File: src/rtl/role_pr_quiesce_ctrl_if.sv
// Snooped role-to-static AXI handshake bundle for the PR quiesce controller.
// master: drives the address/response handshake bits; slave: observes them.
interface role_pr_quiesce_ctrl_if;
    logic AW_VALID;
    logic AW_READY;
    logic AR_VALID;
    logic AR_READY;
    logic B_VALID;
    logic B_READY;
    logic R_VALID;
    logic R_READY;
    logic R_LAST;

    modport master (
        output AW_VALID, AW_READY, AR_VALID, AR_READY,
        output B_VALID, B_READY, R_VALID, R_READY, R_LAST
    );

    modport slave (
        input AW_VALID, AW_READY, AR_VALID, AR_READY,
        input B_VALID, B_READY, R_VALID, R_READY, R_LAST
    );
endinterface

File: src/rtl/role_pr_quiesce_ctrl.sv
// Quiesces a reconfigurable role before partial reconfiguration: drains
// outstanding AXI bursts, isolates and resets the role, launches PR, then
// holds reset before releasing the role.
// Ports: CLK_IN_250/AXI_RESET clock and sync reset; PR_REQ/PR_DONE/PR_ERROR
// PR control; axi snooped handshakes; BLOCK_NEW/DECOUPLE/ROLE_RESET/PR_START
// controls; STATE, sticky TIMEOUT_ERR/CNT_ERR, WR_OUTST/RD_OUTST counts.
module role_pr_quiesce_ctrl #(
    parameter int CNT_W         = 6,
    parameter int DRAIN_TIMEOUT = 65535,
    parameter int RST_HOLD      = 16
) (
    input  logic                 CLK_IN_250,
    input  logic                 AXI_RESET,
    input  logic                 PR_REQ,
    input  logic                 PR_DONE,
    input  logic                 PR_ERROR,
    role_pr_quiesce_ctrl_if.slave axi,
    output logic                 BLOCK_NEW,
    output logic                 DECOUPLE,
    output logic                 ROLE_RESET,
    output logic                 PR_START,
    output logic [2:0]           STATE,
    output logic                 TIMEOUT_ERR,
    output logic                 CNT_ERR,
    output logic [CNT_W-1:0]     WR_OUTST,
    output logic [CNT_W-1:0]     RD_OUTST
);
    localparam int TW = $clog2(DRAIN_TIMEOUT + 1);
    localparam int HW = $clog2(RST_HOLD + 1);
    localparam logic [CNT_W-1:0] CMAX = '1;

    typedef enum logic [2:0] {
        RUN     = 3'd0,
        DRAIN   = 3'd1,
        ISOLATE = 3'd2,
        WAIT_PR = 3'd3,
        HOLD    = 3'd4,
        FAULT   = 3'd5
    } state_t;

    state_t            state_q, state_d;
    logic [TW-1:0]     tmo_q, tmo_d;
    logic [HW-1:0]     hold_q, hold_d;
    logic [CNT_W-1:0]  wr_d, rd_d;
    logic              wr_e, rd_e;
    logic              tmo_hit;
    logic              forced;
    logic              blk_d, dec_d, rr_d, st_d;

    wire aw_hs = axi.AW_VALID & axi.AW_READY;
    wire ar_hs = axi.AR_VALID & axi.AR_READY;
    wire b_hs  = axi.B_VALID & axi.B_READY;
    wire r_hs  = axi.R_VALID & axi.R_READY & axi.R_LAST;

    // Saturating burst counters; a simultaneous up/down cancels out.
    always_comb begin
        wr_d = WR_OUTST;
        wr_e = 1'b0;
        rd_d = RD_OUTST;
        rd_e = 1'b0;
        if (aw_hs && !b_hs) begin
            if (WR_OUTST == CMAX) wr_e = 1'b1;
            else wr_d = WR_OUTST + 1'b1;
        end else if (b_hs && !aw_hs) begin
            if (WR_OUTST == '0) wr_e = 1'b1;
            else wr_d = WR_OUTST - 1'b1;
        end
        if (ar_hs && !r_hs) begin
            if (RD_OUTST == CMAX) rd_e = 1'b1;
            else rd_d = RD_OUTST + 1'b1;
        end else if (r_hs && !ar_hs) begin
            if (RD_OUTST == '0) rd_e = 1'b1;
            else rd_d = RD_OUTST - 1'b1;
        end
    end

    always_comb begin
        state_d = state_q;
        tmo_hit = 1'b0;
        tmo_d   = '0;
        hold_d  = '0;
        case (state_q)
            RUN: begin
                if (PR_REQ) state_d = DRAIN;
            end
            DRAIN: begin
                tmo_d = tmo_q + 1'b1;
                if (WR_OUTST == '0 && RD_OUTST == '0) begin
                    state_d = ISOLATE;
                end else if (tmo_q == TW'(DRAIN_TIMEOUT - 1)) begin
                    state_d = ISOLATE;
                    tmo_hit = 1'b1;
                end
            end
            ISOLATE: state_d = WAIT_PR;
            WAIT_PR: begin
                if (PR_ERROR) state_d = FAULT;
                else if (PR_DONE) state_d = HOLD;
            end
            HOLD: begin
                hold_d = hold_q + 1'b1;
                if (hold_q == HW'(RST_HOLD - 1)) state_d = RUN;
            end
            FAULT: begin
                if (PR_REQ) state_d = ISOLATE;
            end
            default: state_d = RUN;
        endcase
    end

    // Counters read as zero whenever the role is isolated.
    always_comb begin
        forced = (state_d != RUN) && (state_d != DRAIN);
        blk_d  = (state_d != RUN);
        dec_d  = forced;
        rr_d   = forced;
        st_d   = (state_d == ISOLATE);
    end

    always_ff @(posedge CLK_IN_250) begin
        if (AXI_RESET) begin
            state_q     <= RUN;
            tmo_q       <= '0;
            hold_q      <= '0;
            WR_OUTST    <= '0;
            RD_OUTST    <= '0;
            TIMEOUT_ERR <= 1'b0;
            CNT_ERR     <= 1'b0;
            BLOCK_NEW   <= 1'b0;
            DECOUPLE    <= 1'b0;
            ROLE_RESET  <= 1'b0;
            PR_START    <= 1'b0;
        end else begin
            state_q     <= state_d;
            tmo_q       <= tmo_d;
            hold_q      <= hold_d;
            WR_OUTST    <= forced ? '0 : wr_d;
            RD_OUTST    <= forced ? '0 : rd_d;
            TIMEOUT_ERR <= TIMEOUT_ERR | tmo_hit;
            CNT_ERR     <= CNT_ERR | ((wr_e | rd_e) & ~forced);
            BLOCK_NEW   <= blk_d;
            DECOUPLE    <= dec_d;
            ROLE_RESET  <= rr_d;
            PR_START    <= st_d;
        end
    end

    assign STATE = state_q;
endmodule
File: src/flat_wrapper.sv
// flat-port wrapper written by rule: the top's interface ports become plain ports
module role_pr_quiesce_ctrl_flat 
#(
    parameter int CNT_W         = 6,
    parameter int DRAIN_TIMEOUT = 65535,
    parameter int RST_HOLD      = 16
)
  (CLK_IN_250, AXI_RESET, PR_REQ, PR_DONE, PR_ERROR, BLOCK_NEW, DECOUPLE, ROLE_RESET, PR_START, STATE, TIMEOUT_ERR, CNT_ERR, WR_OUTST, RD_OUTST, axi_AW_VALID, axi_AW_READY, axi_AR_VALID, axi_AR_READY, axi_B_VALID, axi_B_READY, axi_R_VALID, axi_R_READY, axi_R_LAST);
  role_pr_quiesce_ctrl_if axi_i ();
  input  logic CLK_IN_250;
  input  logic AXI_RESET;
  input  logic PR_REQ;
  input  logic PR_DONE;
  input  logic PR_ERROR;
  output logic BLOCK_NEW;
  output logic DECOUPLE;
  output logic ROLE_RESET;
  output logic PR_START;
  output logic [2:0] STATE;
  output logic TIMEOUT_ERR;
  output logic CNT_ERR;
  output logic [CNT_W-1:0] WR_OUTST;
  output logic [CNT_W-1:0] RD_OUTST;
  input wire logic [$bits(axi_i.AW_VALID)-1:0] axi_AW_VALID;
  input wire logic [$bits(axi_i.AW_READY)-1:0] axi_AW_READY;
  input wire logic [$bits(axi_i.AR_VALID)-1:0] axi_AR_VALID;
  input wire logic [$bits(axi_i.AR_READY)-1:0] axi_AR_READY;
  input wire logic [$bits(axi_i.B_VALID)-1:0] axi_B_VALID;
  input wire logic [$bits(axi_i.B_READY)-1:0] axi_B_READY;
  input wire logic [$bits(axi_i.R_VALID)-1:0] axi_R_VALID;
  input wire logic [$bits(axi_i.R_READY)-1:0] axi_R_READY;
  input wire logic [$bits(axi_i.R_LAST)-1:0] axi_R_LAST;
  assign axi_i.AW_VALID = axi_AW_VALID;
  assign axi_i.AW_READY = axi_AW_READY;
  assign axi_i.AR_VALID = axi_AR_VALID;
  assign axi_i.AR_READY = axi_AR_READY;
  assign axi_i.B_VALID = axi_B_VALID;
  assign axi_i.B_READY = axi_B_READY;
  assign axi_i.R_VALID = axi_R_VALID;
  assign axi_i.R_READY = axi_R_READY;
  assign axi_i.R_LAST = axi_R_LAST;
  role_pr_quiesce_ctrl #(.CNT_W(CNT_W), .DRAIN_TIMEOUT(DRAIN_TIMEOUT), .RST_HOLD(RST_HOLD)) u_core (.CLK_IN_250(CLK_IN_250), .AXI_RESET(AXI_RESET), .PR_REQ(PR_REQ), .PR_DONE(PR_DONE), .PR_ERROR(PR_ERROR), .axi(axi_i), .BLOCK_NEW(BLOCK_NEW), .DECOUPLE(DECOUPLE), .ROLE_RESET(ROLE_RESET), .PR_START(PR_START), .STATE(STATE), .TIMEOUT_ERR(TIMEOUT_ERR), .CNT_ERR(CNT_ERR), .WR_OUTST(WR_OUTST), .RD_OUTST(RD_OUTST));
endmodule
File: config.mk
export PLATFORM = ihp-sg13g2
export DESIGN_NAME = role_pr_quiesce_ctrl_flat
export DESIGN_NICKNAME = d
export VERILOG_FILES = /design/src/rtl/role_pr_quiesce_ctrl_if.sv /design/src/rtl/role_pr_quiesce_ctrl.sv /design/src/flat_wrapper.sv
export SDC_FILE = /design/constraint.sdc
export NUM_CORES = 1
export LEC_CHECK = 0
export CAP_MARGIN = 20
export CORE_MARGIN = 20
export CORE_UTILIZATION = 33
export CTS_CLUSTER_SIZE = 8
export DETAILED_ROUTE_END_ITERATION = 7
export DONT_BUFFER_PORTS = 1
export SYNTH_ARGS = -nofsm -noshare
export SYNTH_HDL_FRONTEND = slang
export SYNTH_SLANG_ARGS = --single-unit
File: constraint.sdc
create_clock -name CLK_IN_250 -period 1.58 [get_ports CLK_IN_250]
set_input_delay 0.158 -clock CLK_IN_250 [delete_from_list [all_inputs] [get_ports CLK_IN_250]]
set_output_delay 0.158 -clock CLK_IN_250 [all_outputs]
set_load 0.05 [all_outputs]
; Word-level counts from Yosys, hierarchy flattened
; Cells that the tools add are included.
[op_classes]
add_sub_neg = 6
n_eq_ne = 15
n_mux = 27
bitwise = 12
n_reduce_logical = 21
[op_table]
columns = cell, count
row1 = two-way mux 6 bit, 8
row2 = two-way mux 3 bit, 7
row3 = case mux 3 bit (6 select lines), 1
row4 = "adder 16 x 1 -> 16 bit, second input constant", 1
row5 = "== test 16 bit, second input constant", 1
row6 = "adder 6 x 1 -> 6 bit, second input constant", 2
row7 = "== test 6 bit, second input constant", 2
row8 = zero test 6 bit, 2
row9 = "subtractor 6 x 1 -> 6 bit, second input constant", 2
row10 = two-way mux 1 bit, 11
row11 = "== test 3 x 2 -> 1 bit, second input constant", 3
row12 = AND 1 bit, 6
row13 = "== test 3 bit, second input constant", 2
row14 = logical AND 1 bit, 6
row15 = AND reduction 3 bit, 2
row16 = OR reduction 2 bit, 3
row17 = "adder 5 x 1 -> 5 bit, second input constant", 1
row18 = "== test 5 x 4 -> 1 bit, second input constant", 1
row19 = zero test 1 bit, 4
row20 = "!= test 2 x 1 -> 1 bit, second input constant", 2
row21 = "!= test 2 bit, second input constant", 2
row22 = nonzero test 2 bit, 2
row23 = "== test 3 x 1 -> 1 bit, second input constant", 1
row24 = zero test 3 bit, 1
row25 = other kinds (4), 8
[word_totals]
regBits = 41
in_bits = 14
output_inout_bits = 21

; Logic depth before layout (Yosys ltp)
; Gate-level depths: netlist of the first run.
[logic_depth]
word_depth = 9
mapped_depth = 7
mapped_depth_nobuf = 5

; Worst setup path before layout of the first run
; No wires, ideal clock.
[synth_path]
kind = reg2reg
start = reg u_core.WR_OUTST[0]
end = reg u_core.DECOUPLE
setup_time_ns = 0.116
arrival_time_ns = 1.168
required_ns = 1.464
path_slack_ns = 0.296
stages_incl_launch_ff = 7
path_buffers = 1
synth_period_minus_slack_ns = 1.284
path_cell_list = dfrbpq_1 buf_4 or4_1 nor3_1 a22oi_1 o21ai_1 and2_1
[synth_between]
elab_chain_cells = 6
word_cells_on_any_way = 7
[synth_lines]
columns = element, line_no
row1 = "start, declared", role_pr_quiesce_ctrl.sv:25  ; output logic [CNT_W-1:0] WR_OUTST,
row2 = "start signal, assigned", role_pr_quiesce_ctrl.sv:137  ; WR_OUTST <= forced ? '0 : wr_d;
row3 = zero test 6 bit *, role_pr_quiesce_ctrl.sv:88  ; if (WR_OUTST == '0 && RD_OUTST == '0) begin
row4 = logical AND 1 bit *, role_pr_quiesce_ctrl.sv:88
row5 = two-way mux 3 bit *, role_pr_quiesce_ctrl.sv:88
row6 = case mux 3 bit (6 select lines) *, role_pr_quiesce_ctrl.sv:82  ; case (state_q)
row7 = != test 3 x 1 -> 1 bit / nonzero test 3 bit (equally long branches), role_pr_quiesce_ctrl.sv:113  ; forced = (state_d != RUN) && (state_d != DRAIN);
row8 = logical AND 1 bit *, role_pr_quiesce_ctrl.sv:113
row9 = "end signal, assigned", role_pr_quiesce_ctrl.sv:130  ; DECOUPLE <= 1'b0;
row10 = "end signal, assigned", role_pr_quiesce_ctrl.sv:142  ; DECOUPLE <= dec_d;
row11 = "end, declared", role_pr_quiesce_ctrl.sv:19  ; output logic DECOUPLE,
; Mark *: on every way between the ends. The rest lies on a longest branch, timed or not.
; A chain may end at the register's enable or synchronous reset.

; Worst setup path after layout of the first run
[layout_path]
start = reg u_core.hold_q[1]
end = reg u_core.RD_OUTST[4]
[layout_between]
elab_chain_cells = 6
word_cells_on_any_way = 7
[layout_lines]
columns = element, line_no
row1 = "start, declared", role_pr_quiesce_ctrl.sv:43  ; logic [HW-1:0] hold_q, hold_d;
row2 = "start signal, assigned", role_pr_quiesce_ctrl.sv:136  ; hold_q <= hold_d;
row3 = == test 5 x 4 -> 1 bit *, role_pr_quiesce_ctrl.sv:102  ; if (hold_q == HW'(RST_HOLD - 1)) state_d = RUN;
row4 = two-way mux 3 bit *, role_pr_quiesce_ctrl.sv:102
row5 = case mux 3 bit (6 select lines) *, role_pr_quiesce_ctrl.sv:82
row6 = != test 3 x 1 -> 1 bit / nonzero test 3 bit (equally long branches), role_pr_quiesce_ctrl.sv:113
row7 = logical AND 1 bit *, role_pr_quiesce_ctrl.sv:113
row8 = OR reduction 2 bit (no line) *, --
row9 = "end signal, assigned", role_pr_quiesce_ctrl.sv:138  ; RD_OUTST <= forced ? '0 : rd_d;
row10 = "end, declared", role_pr_quiesce_ctrl.sv:26  ; output logic [CNT_W-1:0] RD_OUTST
; Marks and branches as above.

==> impl_metrics.env, run 1 <==
export IMPL_first_pass_iters=4
export IMPL_grt_start_max_net_pins=9
export IMPL_area_growth_pct=14.0
export IMPL_status="completed"
export IMPL_yosys_top_cells_area="dfrbpq_1, nor2_1, a21oi_1"
export IMPL_grt_pass1_vias=1903
export IMPL_root_buffer="buf_4"
export IMPL_clock_skew_ns=0.00447
export IMPL_fmax_ghz=0.725
export IMPL_synth_most_common_cell="dfrbpq_1"
export IMPL_num_antenna_cells=0
export IMPL_p_leak_nw=451
export IMPL_fp_dieW_um=152
export IMPL_drt_iter0_markers=57
export IMPL_wire_per_inst_um=21.2
export IMPL_avgSynthCellArea_sq_um=16.3
export IMPL_hpwl_um=5530
export IMPL_grt_pass1_wl_um=11300
export IMPL_viasPerCell=5.60
export IMPL_rows=28
export IMPL_cp_required_ns=1.68
export IMPL_io_pins=35
export IMPL_synth_cell_type_count=32
export IMPL_synth_seq_cells=41
export IMPL_period_share_pct=87.3
export IMPL_ys_flop_type="dfrbpq_1"
export IMPL_synthTopCellsByCount="dfrbpq_1, nor2_1, a21oi_1"
export IMPL_cts_buffers=9
export IMPL_htree_levels=3
export IMPL_final_nets=338
export IMPL_worst_pin_slew_ns=0.436
export IMPL_vias=1844
export IMPL_track_usage_pct=4.28
export IMPL_synthCells=254
export IMPL_max_slew_margin_rel_pct=82.6
export IMPL_cts_tree="done"
export IMPL_synth_area_sq_um=4140
export IMPL_setup_slack_ns=0.201
export IMPL_cp_max_fo=6
export IMPL_ant_nets=0
export IMPL_min_period_ns=1.38
export IMPL_seq_area_frac_synth_pct=48.6
export IMPL_yosys_warnings=1
export IMPL_placed_cell_area_sq_um=4530
export IMPL_path_class="reg2reg"
export IMPL_antenna_found_initial=0
export IMPL_place_ws_ns=0.177
export IMPL_drt_wl_total_um=6960
export IMPL_drc=0
export IMPL_die_area_sq_um=23100
export IMPL_startpoint_type="flop"
export IMPL_fp_coreArea_sq_um=11800
export IMPL_drive_gt1_share_pct=4.26
export IMPL_overflow=0
export IMPL_clockBufferDepth=2
export IMPL_worstSetupEndpointType="flop"
export IMPL_p_per_area_nw_per_um2=672
export IMPL_cts_resized=0
export IMPL_drv_fanout=0
export IMPL_hold_viol_final=0
export IMPL_p_total_w=0.00317
export IMPL_crit_arrival_ns=1.48
export IMPL_nFillCells=760
export IMPL_cap_violations=0
export IMPL_hp_class="in2reg"
export IMPL_port_buffers=0
export IMPL_synth_top_area_share_pct=48.6
export IMPL_finalInstanceArea_sq_um=4720
export IMPL_numClockSinks=41
export IMPL_clkLatencyLatePin_ns=0.23
export IMPL_clk_pin_slew_ns=0.04
export IMPL_tap_cells=0
export IMPL_setup_viol=0
export IMPL_slew_viol_final=0
export IMPL_rsz0062_at_grt="false"
export IMPL_ir_drop_v=0.00878
export IMPL_postLayoutCoreUtil_pct=40.0
export IMPL_netlist_top_cell_by_area="dfrbpq_1"
export IMPL_gp_congestion=0.506
export IMPL_finalSetupTns_ns=0
export IMPL_dieHeight_um=152
export IMPL_start_util_pct=35.1
power by group:
part / switching, W / internal [W]
logic: 0.000606 / 0.000291
registers: 0.000188 / 0.00162
clock network: 0.000240 / 0.000222
layout make-up:
type,count,area (sq um),area share (%)
Clock buffer,9,131,2.77
Clock inverter,7,38.1,0.808
Inverter,6,32.7,0.692
Multi-Input combinational cell,200,2020,42.8
Sequential cell,41,2010,42.6
Tie cell,41,298,6.31
Timing Repair Buffer,25,191,4.04
through the flow:
step / cells / hold WS (ns)
after detailed placement: 312 / 0.217
after global placement: 312 / 0.217
after global routing: 329 / 0.0257
final: 329 / 0.0568
after CTS: 329 / 0.0491
after floorplan: 294 / 0.211
kinds of logic after synthesis:
group | Yosys count | share of synthesized area [%]
AO/OA/AOI/OAI | 45 | 10.5
XOR/XNOR | 24 | 8.42
buffers and inverters | 12 | 2.46
flip-flops | 41 | 48.6
multiplexers | 1 | 0.439
other | 1 | 0.175
AND/OR/NAND/NOR | 130 | 29.5
critical path, stage by stage, from the launching register on:
cell and delay, ns:
dfrbpq_1 0.22, nand4_1 0.20, or3_1 0.19, a21oi_2 0.10, nand4_1 0.27, buf_1 0.20
a21oi_1 0.08
final timing paths:
kind / start / end / slack (ns) / cells past startpoint
worst max-delay path: u_core.hold_q[1]$_SDFF_PP0_ / u_core.RD_OUTST[4]$_SDFFE_PP0P_ / 0.20 / 6
worst min register to register: u_core.hold_q[0]$_SDFF_PP0_ / u_core.hold_q[0]$_SDFF_PP0_ / 0.30 / 1
worst min-delay path: AXI_RESET / u_core.PR_START$_SDFF_PP0_ / 0.06 / 2
worst max register to register: u_core.hold_q[1]$_SDFF_PP0_ / u_core.RD_OUTST[4]$_SDFFE_PP0P_ / 0.20 / 6
routing by layer:
layer   GRT usage (%)  wire length [um]
Metal2           11.1              3970
Metal3           6.60              2960
Metal4              0                30
Metal5              0                 5
sequential cells by signal, indices dropped and copies added, names as in the netlist:
| signal | cells |
|---|---|
| u_core.BLOCK_NEW | 1 |
| u_core.CNT_ERR | 1 |
| u_core.DECOUPLE | 1 |
| u_core.PR_START | 1 |
| u_core.RD_OUTST | 6 |
| u_core.STATE | 3 |
| u_core.TIMEOUT_ERR | 1 |
| u_core.WR_OUTST | 6 |
| u_core.hold_q | 5 |
| u_core.tmo_q | 16 |
layout by cell type, fill, tap and decap left out:
cell type	netlist	final
a22oi_1	6	6
and4_1	1	1
nor4_2	4	4
xnor2_1	13	13
or2_1	2	2
a21oi_2	1	1
inv_1	6	13
nand4_1	9	9
a21o_1	1	1
nor3_1	9	9
nor4_1	3	3
dlygate4sd3_1	0	1
xor2_1	11	11
buf_4	1	9
nand2b_1	5	5
tiehi	1	41
nor2_1	33	33
nand2_1	19	19
nand3b_1	2	2
or4_1	1	1
dfrbpq_1	41	41
nand3_1	12	12
or3_1	11	11
and2_1	13	13
and3_1	1	1
a21oi_1	21	21
nor2b_1	5	5
mux2_1	1	1
a221oi_1	1	1
o21ai_1	15	15
buf_1	3	24
repair_timing:
action / in CTS / in global routing
hold endpoints to repair: 4 / 0
hold buffers: 1 / 0
setup buffers: 0 / 0
Power figures use the tool's default switching activity.
==> run 2: changes to the inputs <==
Settings changed: MAX_ROUTING_LAYER set to Metal4.
==> impl_metrics.env, run 2 (synthesis results as in run 1) <==
export IMPL_critPathMaxStageDelay_ns=0.27
export IMPL_ant_nets=0
export IMPL_area_growth_pct=14.0
export IMPL_first_pass_iters=4
export IMPL_fp_dieW_um=152
export IMPL_drv_fanout=0
export IMPL_drt_wl_total_um=6980
export IMPL_antenna_found_initial=0
export IMPL_vias=1837
export IMPL_ir_drop_v=0.00878
export IMPL_num_antenna_cells=0
export IMPL_start_util_pct=35.1
export IMPL_port_buffers=0
export IMPL_startpoint_type="flop"
export IMPL_final_nets=338
export IMPL_rows=28
export IMPL_slew_viol_final=0
export IMPL_dieHeight_um=152
export IMPL_hold_worst_slack_ns=0.0566
export IMPL_clkLatencyLatePin_ns=0.23
export IMPL_overflow=0
export IMPL_reg_top3="u_core.tmo_q: 16 flops, u_core.RD_OUTST: 6 flops, u_core.WR_OUTST: 6 flops"
export IMPL_crit_slowest_cell="nand4_1"
export IMPL_fmax_ghz=0.724
export IMPL_path_class="reg2reg"
export IMPL_rsz0062_at_grt="false"
export IMPL_root_buffer="buf_4"
export IMPL_grt_start_max_net_pins=9
export IMPL_drive_gt1_share_pct=4.26
export IMPL_worstSetupEndpointType="flop"
export IMPL_fp_coreArea_sq_um=11800
export IMPL_crit_arrival_ns=1.48
export IMPL_crit_family="simple AND/OR/NAND/NOR gates"
export IMPL_tap_cells=0
export IMPL_max_slew_margin_rel_pct=82.6
export IMPL_period_share_pct=87.4
export IMPL_grt_pass1_wl_um=11300
export IMPL_top_register="u_core.tmo_q"
export IMPL_hp_class="in2reg"
export IMPL_numClockSinks=41
export IMPL_place_ws_ns=0.177
export IMPL_drc=0
export IMPL_cts_resized=0
export IMPL_clock_skew_ns=0.00478
export IMPL_mostFrequentLayoutCells="dfrbpq_1, tiehi, nor2_1"
export IMPL_cts_tree="done"
export IMPL_cp_max_fo=6
export IMPL_crit_path_cell_trace="nand4_1, or3_1, a21oi_2, nand4_1, buf_1, a21oi_1"
export IMPL_drt_iter0_markers=57
export IMPL_setup_slack_ns=0.198
export IMPL_wire_per_inst_um=21.2
export IMPL_cp_common_cell="nand4_1"
export IMPL_cp_num_buf_inv=1
export IMPL_gp_congestion=0.624
export IMPL_nFillCells=760
export IMPL_p_leak_nw=451
export IMPL_track_usage_pct=5.96
export IMPL_cts_buffers=9
export IMPL_largest_reg_flops=16
export IMPL_setup_viol=0
export IMPL_htree_levels=3
export IMPL_cap_violations=0
export IMPL_clockBufferDepth=2
export IMPL_hpwl_um=5530
export IMPL_clk_pin_slew_ns=0.05
export IMPL_grt_pass1_vias=1920
export IMPL_viasPerCell=5.58
export IMPL_finalSetupTns_ns=0
export IMPL_min_period_ns=1.38
export IMPL_worst_pin_slew_ns=0.436
export IMPL_die_area_sq_um=23100
export IMPL_cp_required_ns=1.68
export IMPL_ff_latch_area_sq_um=2010
export IMPL_status="completed"
export IMPL_placed_cell_area_sq_um=4530
export IMPL_multiInputGateArea_sq_um=2020
export IMPL_io_pins=35
export IMPL_p_per_area_nw_per_um2=672
export IMPL_finalInstanceArea_sq_um=4720
export IMPL_hold_viol_final=0
export IMPL_p_total_w=0.00317
==> run 2: cell counts in the layout (fill, tap and decap cells not counted) <==
Identical to the previous run, type by type.
==> run 2: per-stage QoR <==
step / cells / util [%]
after global placement: 312 / 38.5
after global routing: 329 / 40.0
after detailed placement: 312 / 38.5
after CTS: 329 / 40.0
after floorplan: 294 / -
final: 329 / 40.0
==> run 2: power breakdown <==
part | internal [W] | switching, W
Clock | 0.000222 | 0.000241
Combinational | 0.000291 | 0.000606
Sequential | 0.00162 | 0.000188
Total | 0.00213 | 0.00103
==> run 2: final cells by class <==
class                      instances  area share, %
multi-input combinational        200           42.8
sequential                        41           42.6
tie                               41           6.31
timing repair buffer              25           4.04
clock buffer                       9           2.77
clock inverter                     7          0.808
inverter                           6          0.692
==> run 2: per-layer routing <==
metal   wire, um  GRT usage (%)  part of all wire (%)  vias up
Metal1         -              -                     -     1026
Metal2      3980           11.1                    57      807
Metal3      2960           6.61                    42        4
Metal4        30              0                  0.43        0
Metal5         0              -                     0        -
==> run 2: final timing paths <==
path                                                   from                              end  slack (ns)  depth (start not counted)
worst max-delay path            u_core.hold_q[1]$_SDFF_PP0_  u_core.RD_OUTST[4]$_SDFFE_PP0P_        0.20                          6
worst min-delay path                              AXI_RESET       u_core.PR_START$_SDFF_PP0_        0.06                          2
worst min register to register  u_core.hold_q[0]$_SDFF_PP0_      u_core.hold_q[0]$_SDFF_PP0_        0.30                          1
worst max register to register  u_core.hold_q[1]$_SDFF_PP0_  u_core.RD_OUTST[4]$_SDFFE_PP0P_        0.20                          6
==> run 2: what timing repair did <==
action                    in CTS  in global routing
setup buffers                  0                  0
hold endpoints to repair       4                  0
hold buffers                   1                  0
==> run 3: changes to the inputs <==
Settings changed: BUFFER_PORTS_ARGS set to -buffer_cell sg13g2_buf_2, DONT_BUFFER_PORTS 1 to unset.
==> impl_metrics.env, run 3 (synthesis results as in run 1) <==
export IMPL_status="completed"
export IMPL_track_usage_pct=6.00
export IMPL_slew_viol_final=0
export IMPL_p_int_w=0.00220
export IMPL_grt_start_max_net_pins=9
export IMPL_path_depth=7
export IMPL_nFillCells=748
export IMPL_io_pins=35
export IMPL_swShare_pct=32.3
export IMPL_largest_reg_flops=16
export IMPL_wl_metal2_um=4020
export IMPL_cts_resized=0
export IMPL_seqPwrFrac_pct=53.2
export IMPL_area_growth_pct=19.0
export IMPL_num_antenna_cells=0
export IMPL_r2r_start="u_core.RD_OUTST[0]$_SDFFE_PP0P_"
export IMPL_dieHeight_um=152
export IMPL_hpwl_um=5660
export IMPL_clockBufferDepth=2
export IMPL_hp_class="in2reg"
export IMPL_port_buffers=34
export IMPL_numClockSinks=41
export IMPL_crit_arrival_ns=1.48
export IMPL_fp_coreArea_sq_um=11800
export IMPL_period_share_pct=86.7
export IMPL_wire_per_inst_um=20.2
export IMPL_ant_nets=0
export IMPL_htree_levels=3
export IMPL_net_switching_power_w=0.00105
export IMPL_worstSetupEndpointType="flop"
export IMPL_crit_slowest_cell="dfrbpq_1"
export IMPL_cap_violations=0
export IMPL_worst_pin_slew_ns=0.262
export IMPL_setup_viol=0
export IMPL_overflow=0
export IMPL_cts_tree="done"
export IMPL_cp_max_fo=8
export IMPL_mostFrequentLayoutCells="dfrbpq_1, tiehi, buf_2"
export IMPL_rsz0062_at_grt="false"
export IMPL_rows=28
export IMPL_p_leak_nw=442
export IMPL_startpoint_type="flop"
export IMPL_wl_metal3_um=2990
export IMPL_final_nets=359
export IMPL_hold_viol_final=0
export IMPL_r2r_end="u_core.RD_OUTST[2]$_SDFFE_PP0P_"
export IMPL_clock_skew_ns=0.00628
export IMPL_root_buffer="buf_4"
export IMPL_crit_family="simple AND/OR/NAND/NOR gates"
export IMPL_tap_cells=0
export IMPL_clkLatencyLatePin_ns=0.23
export IMPL_cp_num_buf_inv=2
export IMPL_first_pass_iters=4
export IMPL_r2r_cells=7
export IMPL_max_slew_margin_rel_pct=89.5
export IMPL_min_from="AXI_RESET"
export IMPL_metal4WireLength_um=57
export IMPL_finalSetupTns_ns=0
export IMPL_clk_pin_slew_ns=0.04
export IMPL_pwr_share_clk_pct=14.2
export IMPL_start_util_pct=35.1
export IMPL_drt_iter0_markers=127
export IMPL_drive_gt1_share_pct=13.7
export IMPL_antenna_found_initial=0
export IMPL_postLayoutCoreUtil_pct=41.8
export IMPL_cp_common_cell="buf_1"
export IMPL_holdPathStages=2
export IMPL_die_area_sq_um=23100
export IMPL_min_period_ns=1.37
export IMPL_drv_fanout=0
export IMPL_p_per_area_nw_per_um2=661
export IMPL_fmax_ghz=0.730
export IMPL_top_register="u_core.tmo_q"
export IMPL_comb_power_share_pct=32.6
export IMPL_drc=0
export IMPL_viasPerCell=5.45
export IMPL_p_total_w=0.00325
export IMPL_cp_required_ns=1.69
export IMPL_crit_path_cell_trace="nor4_2, and2_1, nand3_1, nand4_1, buf_1, buf_1, nor2_1"
export IMPL_drt_wl_total_um=7070
export IMPL_postCtsSetupBuffers=0
export IMPL_hold_end="u_core.STATE[2]$_SDFF_PP0_"
export IMPL_reg_top3="u_core.tmo_q: 16 flops, u_core.RD_OUTST: 6 flops, u_core.WR_OUTST: 6 flops"
export IMPL_vias=1907
export IMPL_gp_congestion=0.640
export IMPL_grt_pass1_vias=2005
export IMPL_critPathMaxStageDelay_ns=0.26
export IMPL_grt_pass1_wl_um=11500
export IMPL_hold_buffers=0
export IMPL_fp_dieW_um=152
export IMPL_ff2ff_setup_slack_ns=0.21
export IMPL_ir_drop_v=0.00953
export IMPL_cts_buffers=9
export IMPL_path_class="reg2reg"
run 3: changes by cell type in the layout (fill, tap and decap cells not counted):
cell and delta:
dlygate4sd3_1 -1, buf_1 -12, buf_2 +34
run 3: power groups by stage:
| stage | clock network, W | registers, W | logic (W) |
|---|---|---|---|
| 2_1_floorplan | 0 | 0.00198 | 0.000555 |
| 3_3_place_gp | 0 | 0.00175 | 0.00106 |
| 3_5_place_dp | 0 | 0.00175 | 0.00107 |
| 4_1_cts | 0.000478 | 0.00173 | 0.00107 |
| 5_1_grt | 0.000522 | 0.00175 | 0.00117 |
| 6_report | 0.000463 | 0.00173 | 0.00106 |
run 3: worst max path at each step:
stage | startpoint | endpoint | slack, ns
final | u_core.RD_OUTST[0]$_SDFFE_PP0P_ | u_core.RD_OUTST[2]$_SDFFE_PP0P_ | 0.21
after global routing | u_core.RD_OUTST[0]$_SDFFE_PP0P_ | u_core.RD_OUTST[2]$_SDFFE_PP0P_ | 0.07
after CTS | u_core.RD_OUTST[0]$_SDFFE_PP0P_ | u_core.RD_OUTST[2]$_SDFFE_PP0P_ | 0.21
after detailed placement | u_core.RD_OUTST[0]$_SDFFE_PP0P_ | u_core.RD_OUTST[2]$_SDFFE_PP0P_ | 0.22
after global placement | u_core.hold_q[0]$_SDFF_PP0_ | u_core.RD_OUTST[5]$_SDFFE_PP0P_ | 0.26
after floorplan | u_core.WR_OUTST[0]$_SDFFE_PP0P_ | u_core.DECOUPLE$_SDFF_PP0_ | 0.30
run 3: metal layers:
layer	vias up	global-route usage, %	share of wire [%]
Metal5	-	-	0
Metal4	0	0	0.81
Metal3	8	6.70	42
Metal2	831	11.1	57
Metal1	1068	-	-
run 3: final cells by class:
class                           count  area [sq um]  area share [%]
Multi-Input combinational cell    200          2020            41.0
Clock buffer                        9           131            2.65
Inverter                            6          32.7           0.663
Timing Repair Buffer               46           396            8.04
Clock inverter                      7          38.1           0.774
Tie cell                           41           298            6.04
Sequential cell                    41          2010            40.8
run 3: per-stage QoR:
stage | instance area, sq um | worst slack [ns] | std cells | hold WS [ns]
3_5_place_dp | 4750 | 0.222 | 334 | 0.297
5_1_grt | 4920 | 0.0661 | 350 | 0.111
4_1_cts | 4920 | 0.207 | 350 | 0.115
2_1_floorplan | 4430 | 0.296 | 294 | 0.211
3_3_place_gp | 4750 | 0.262 | 334 | 0.287
6_report | 4920 | 0.210 | 350 | 0.123
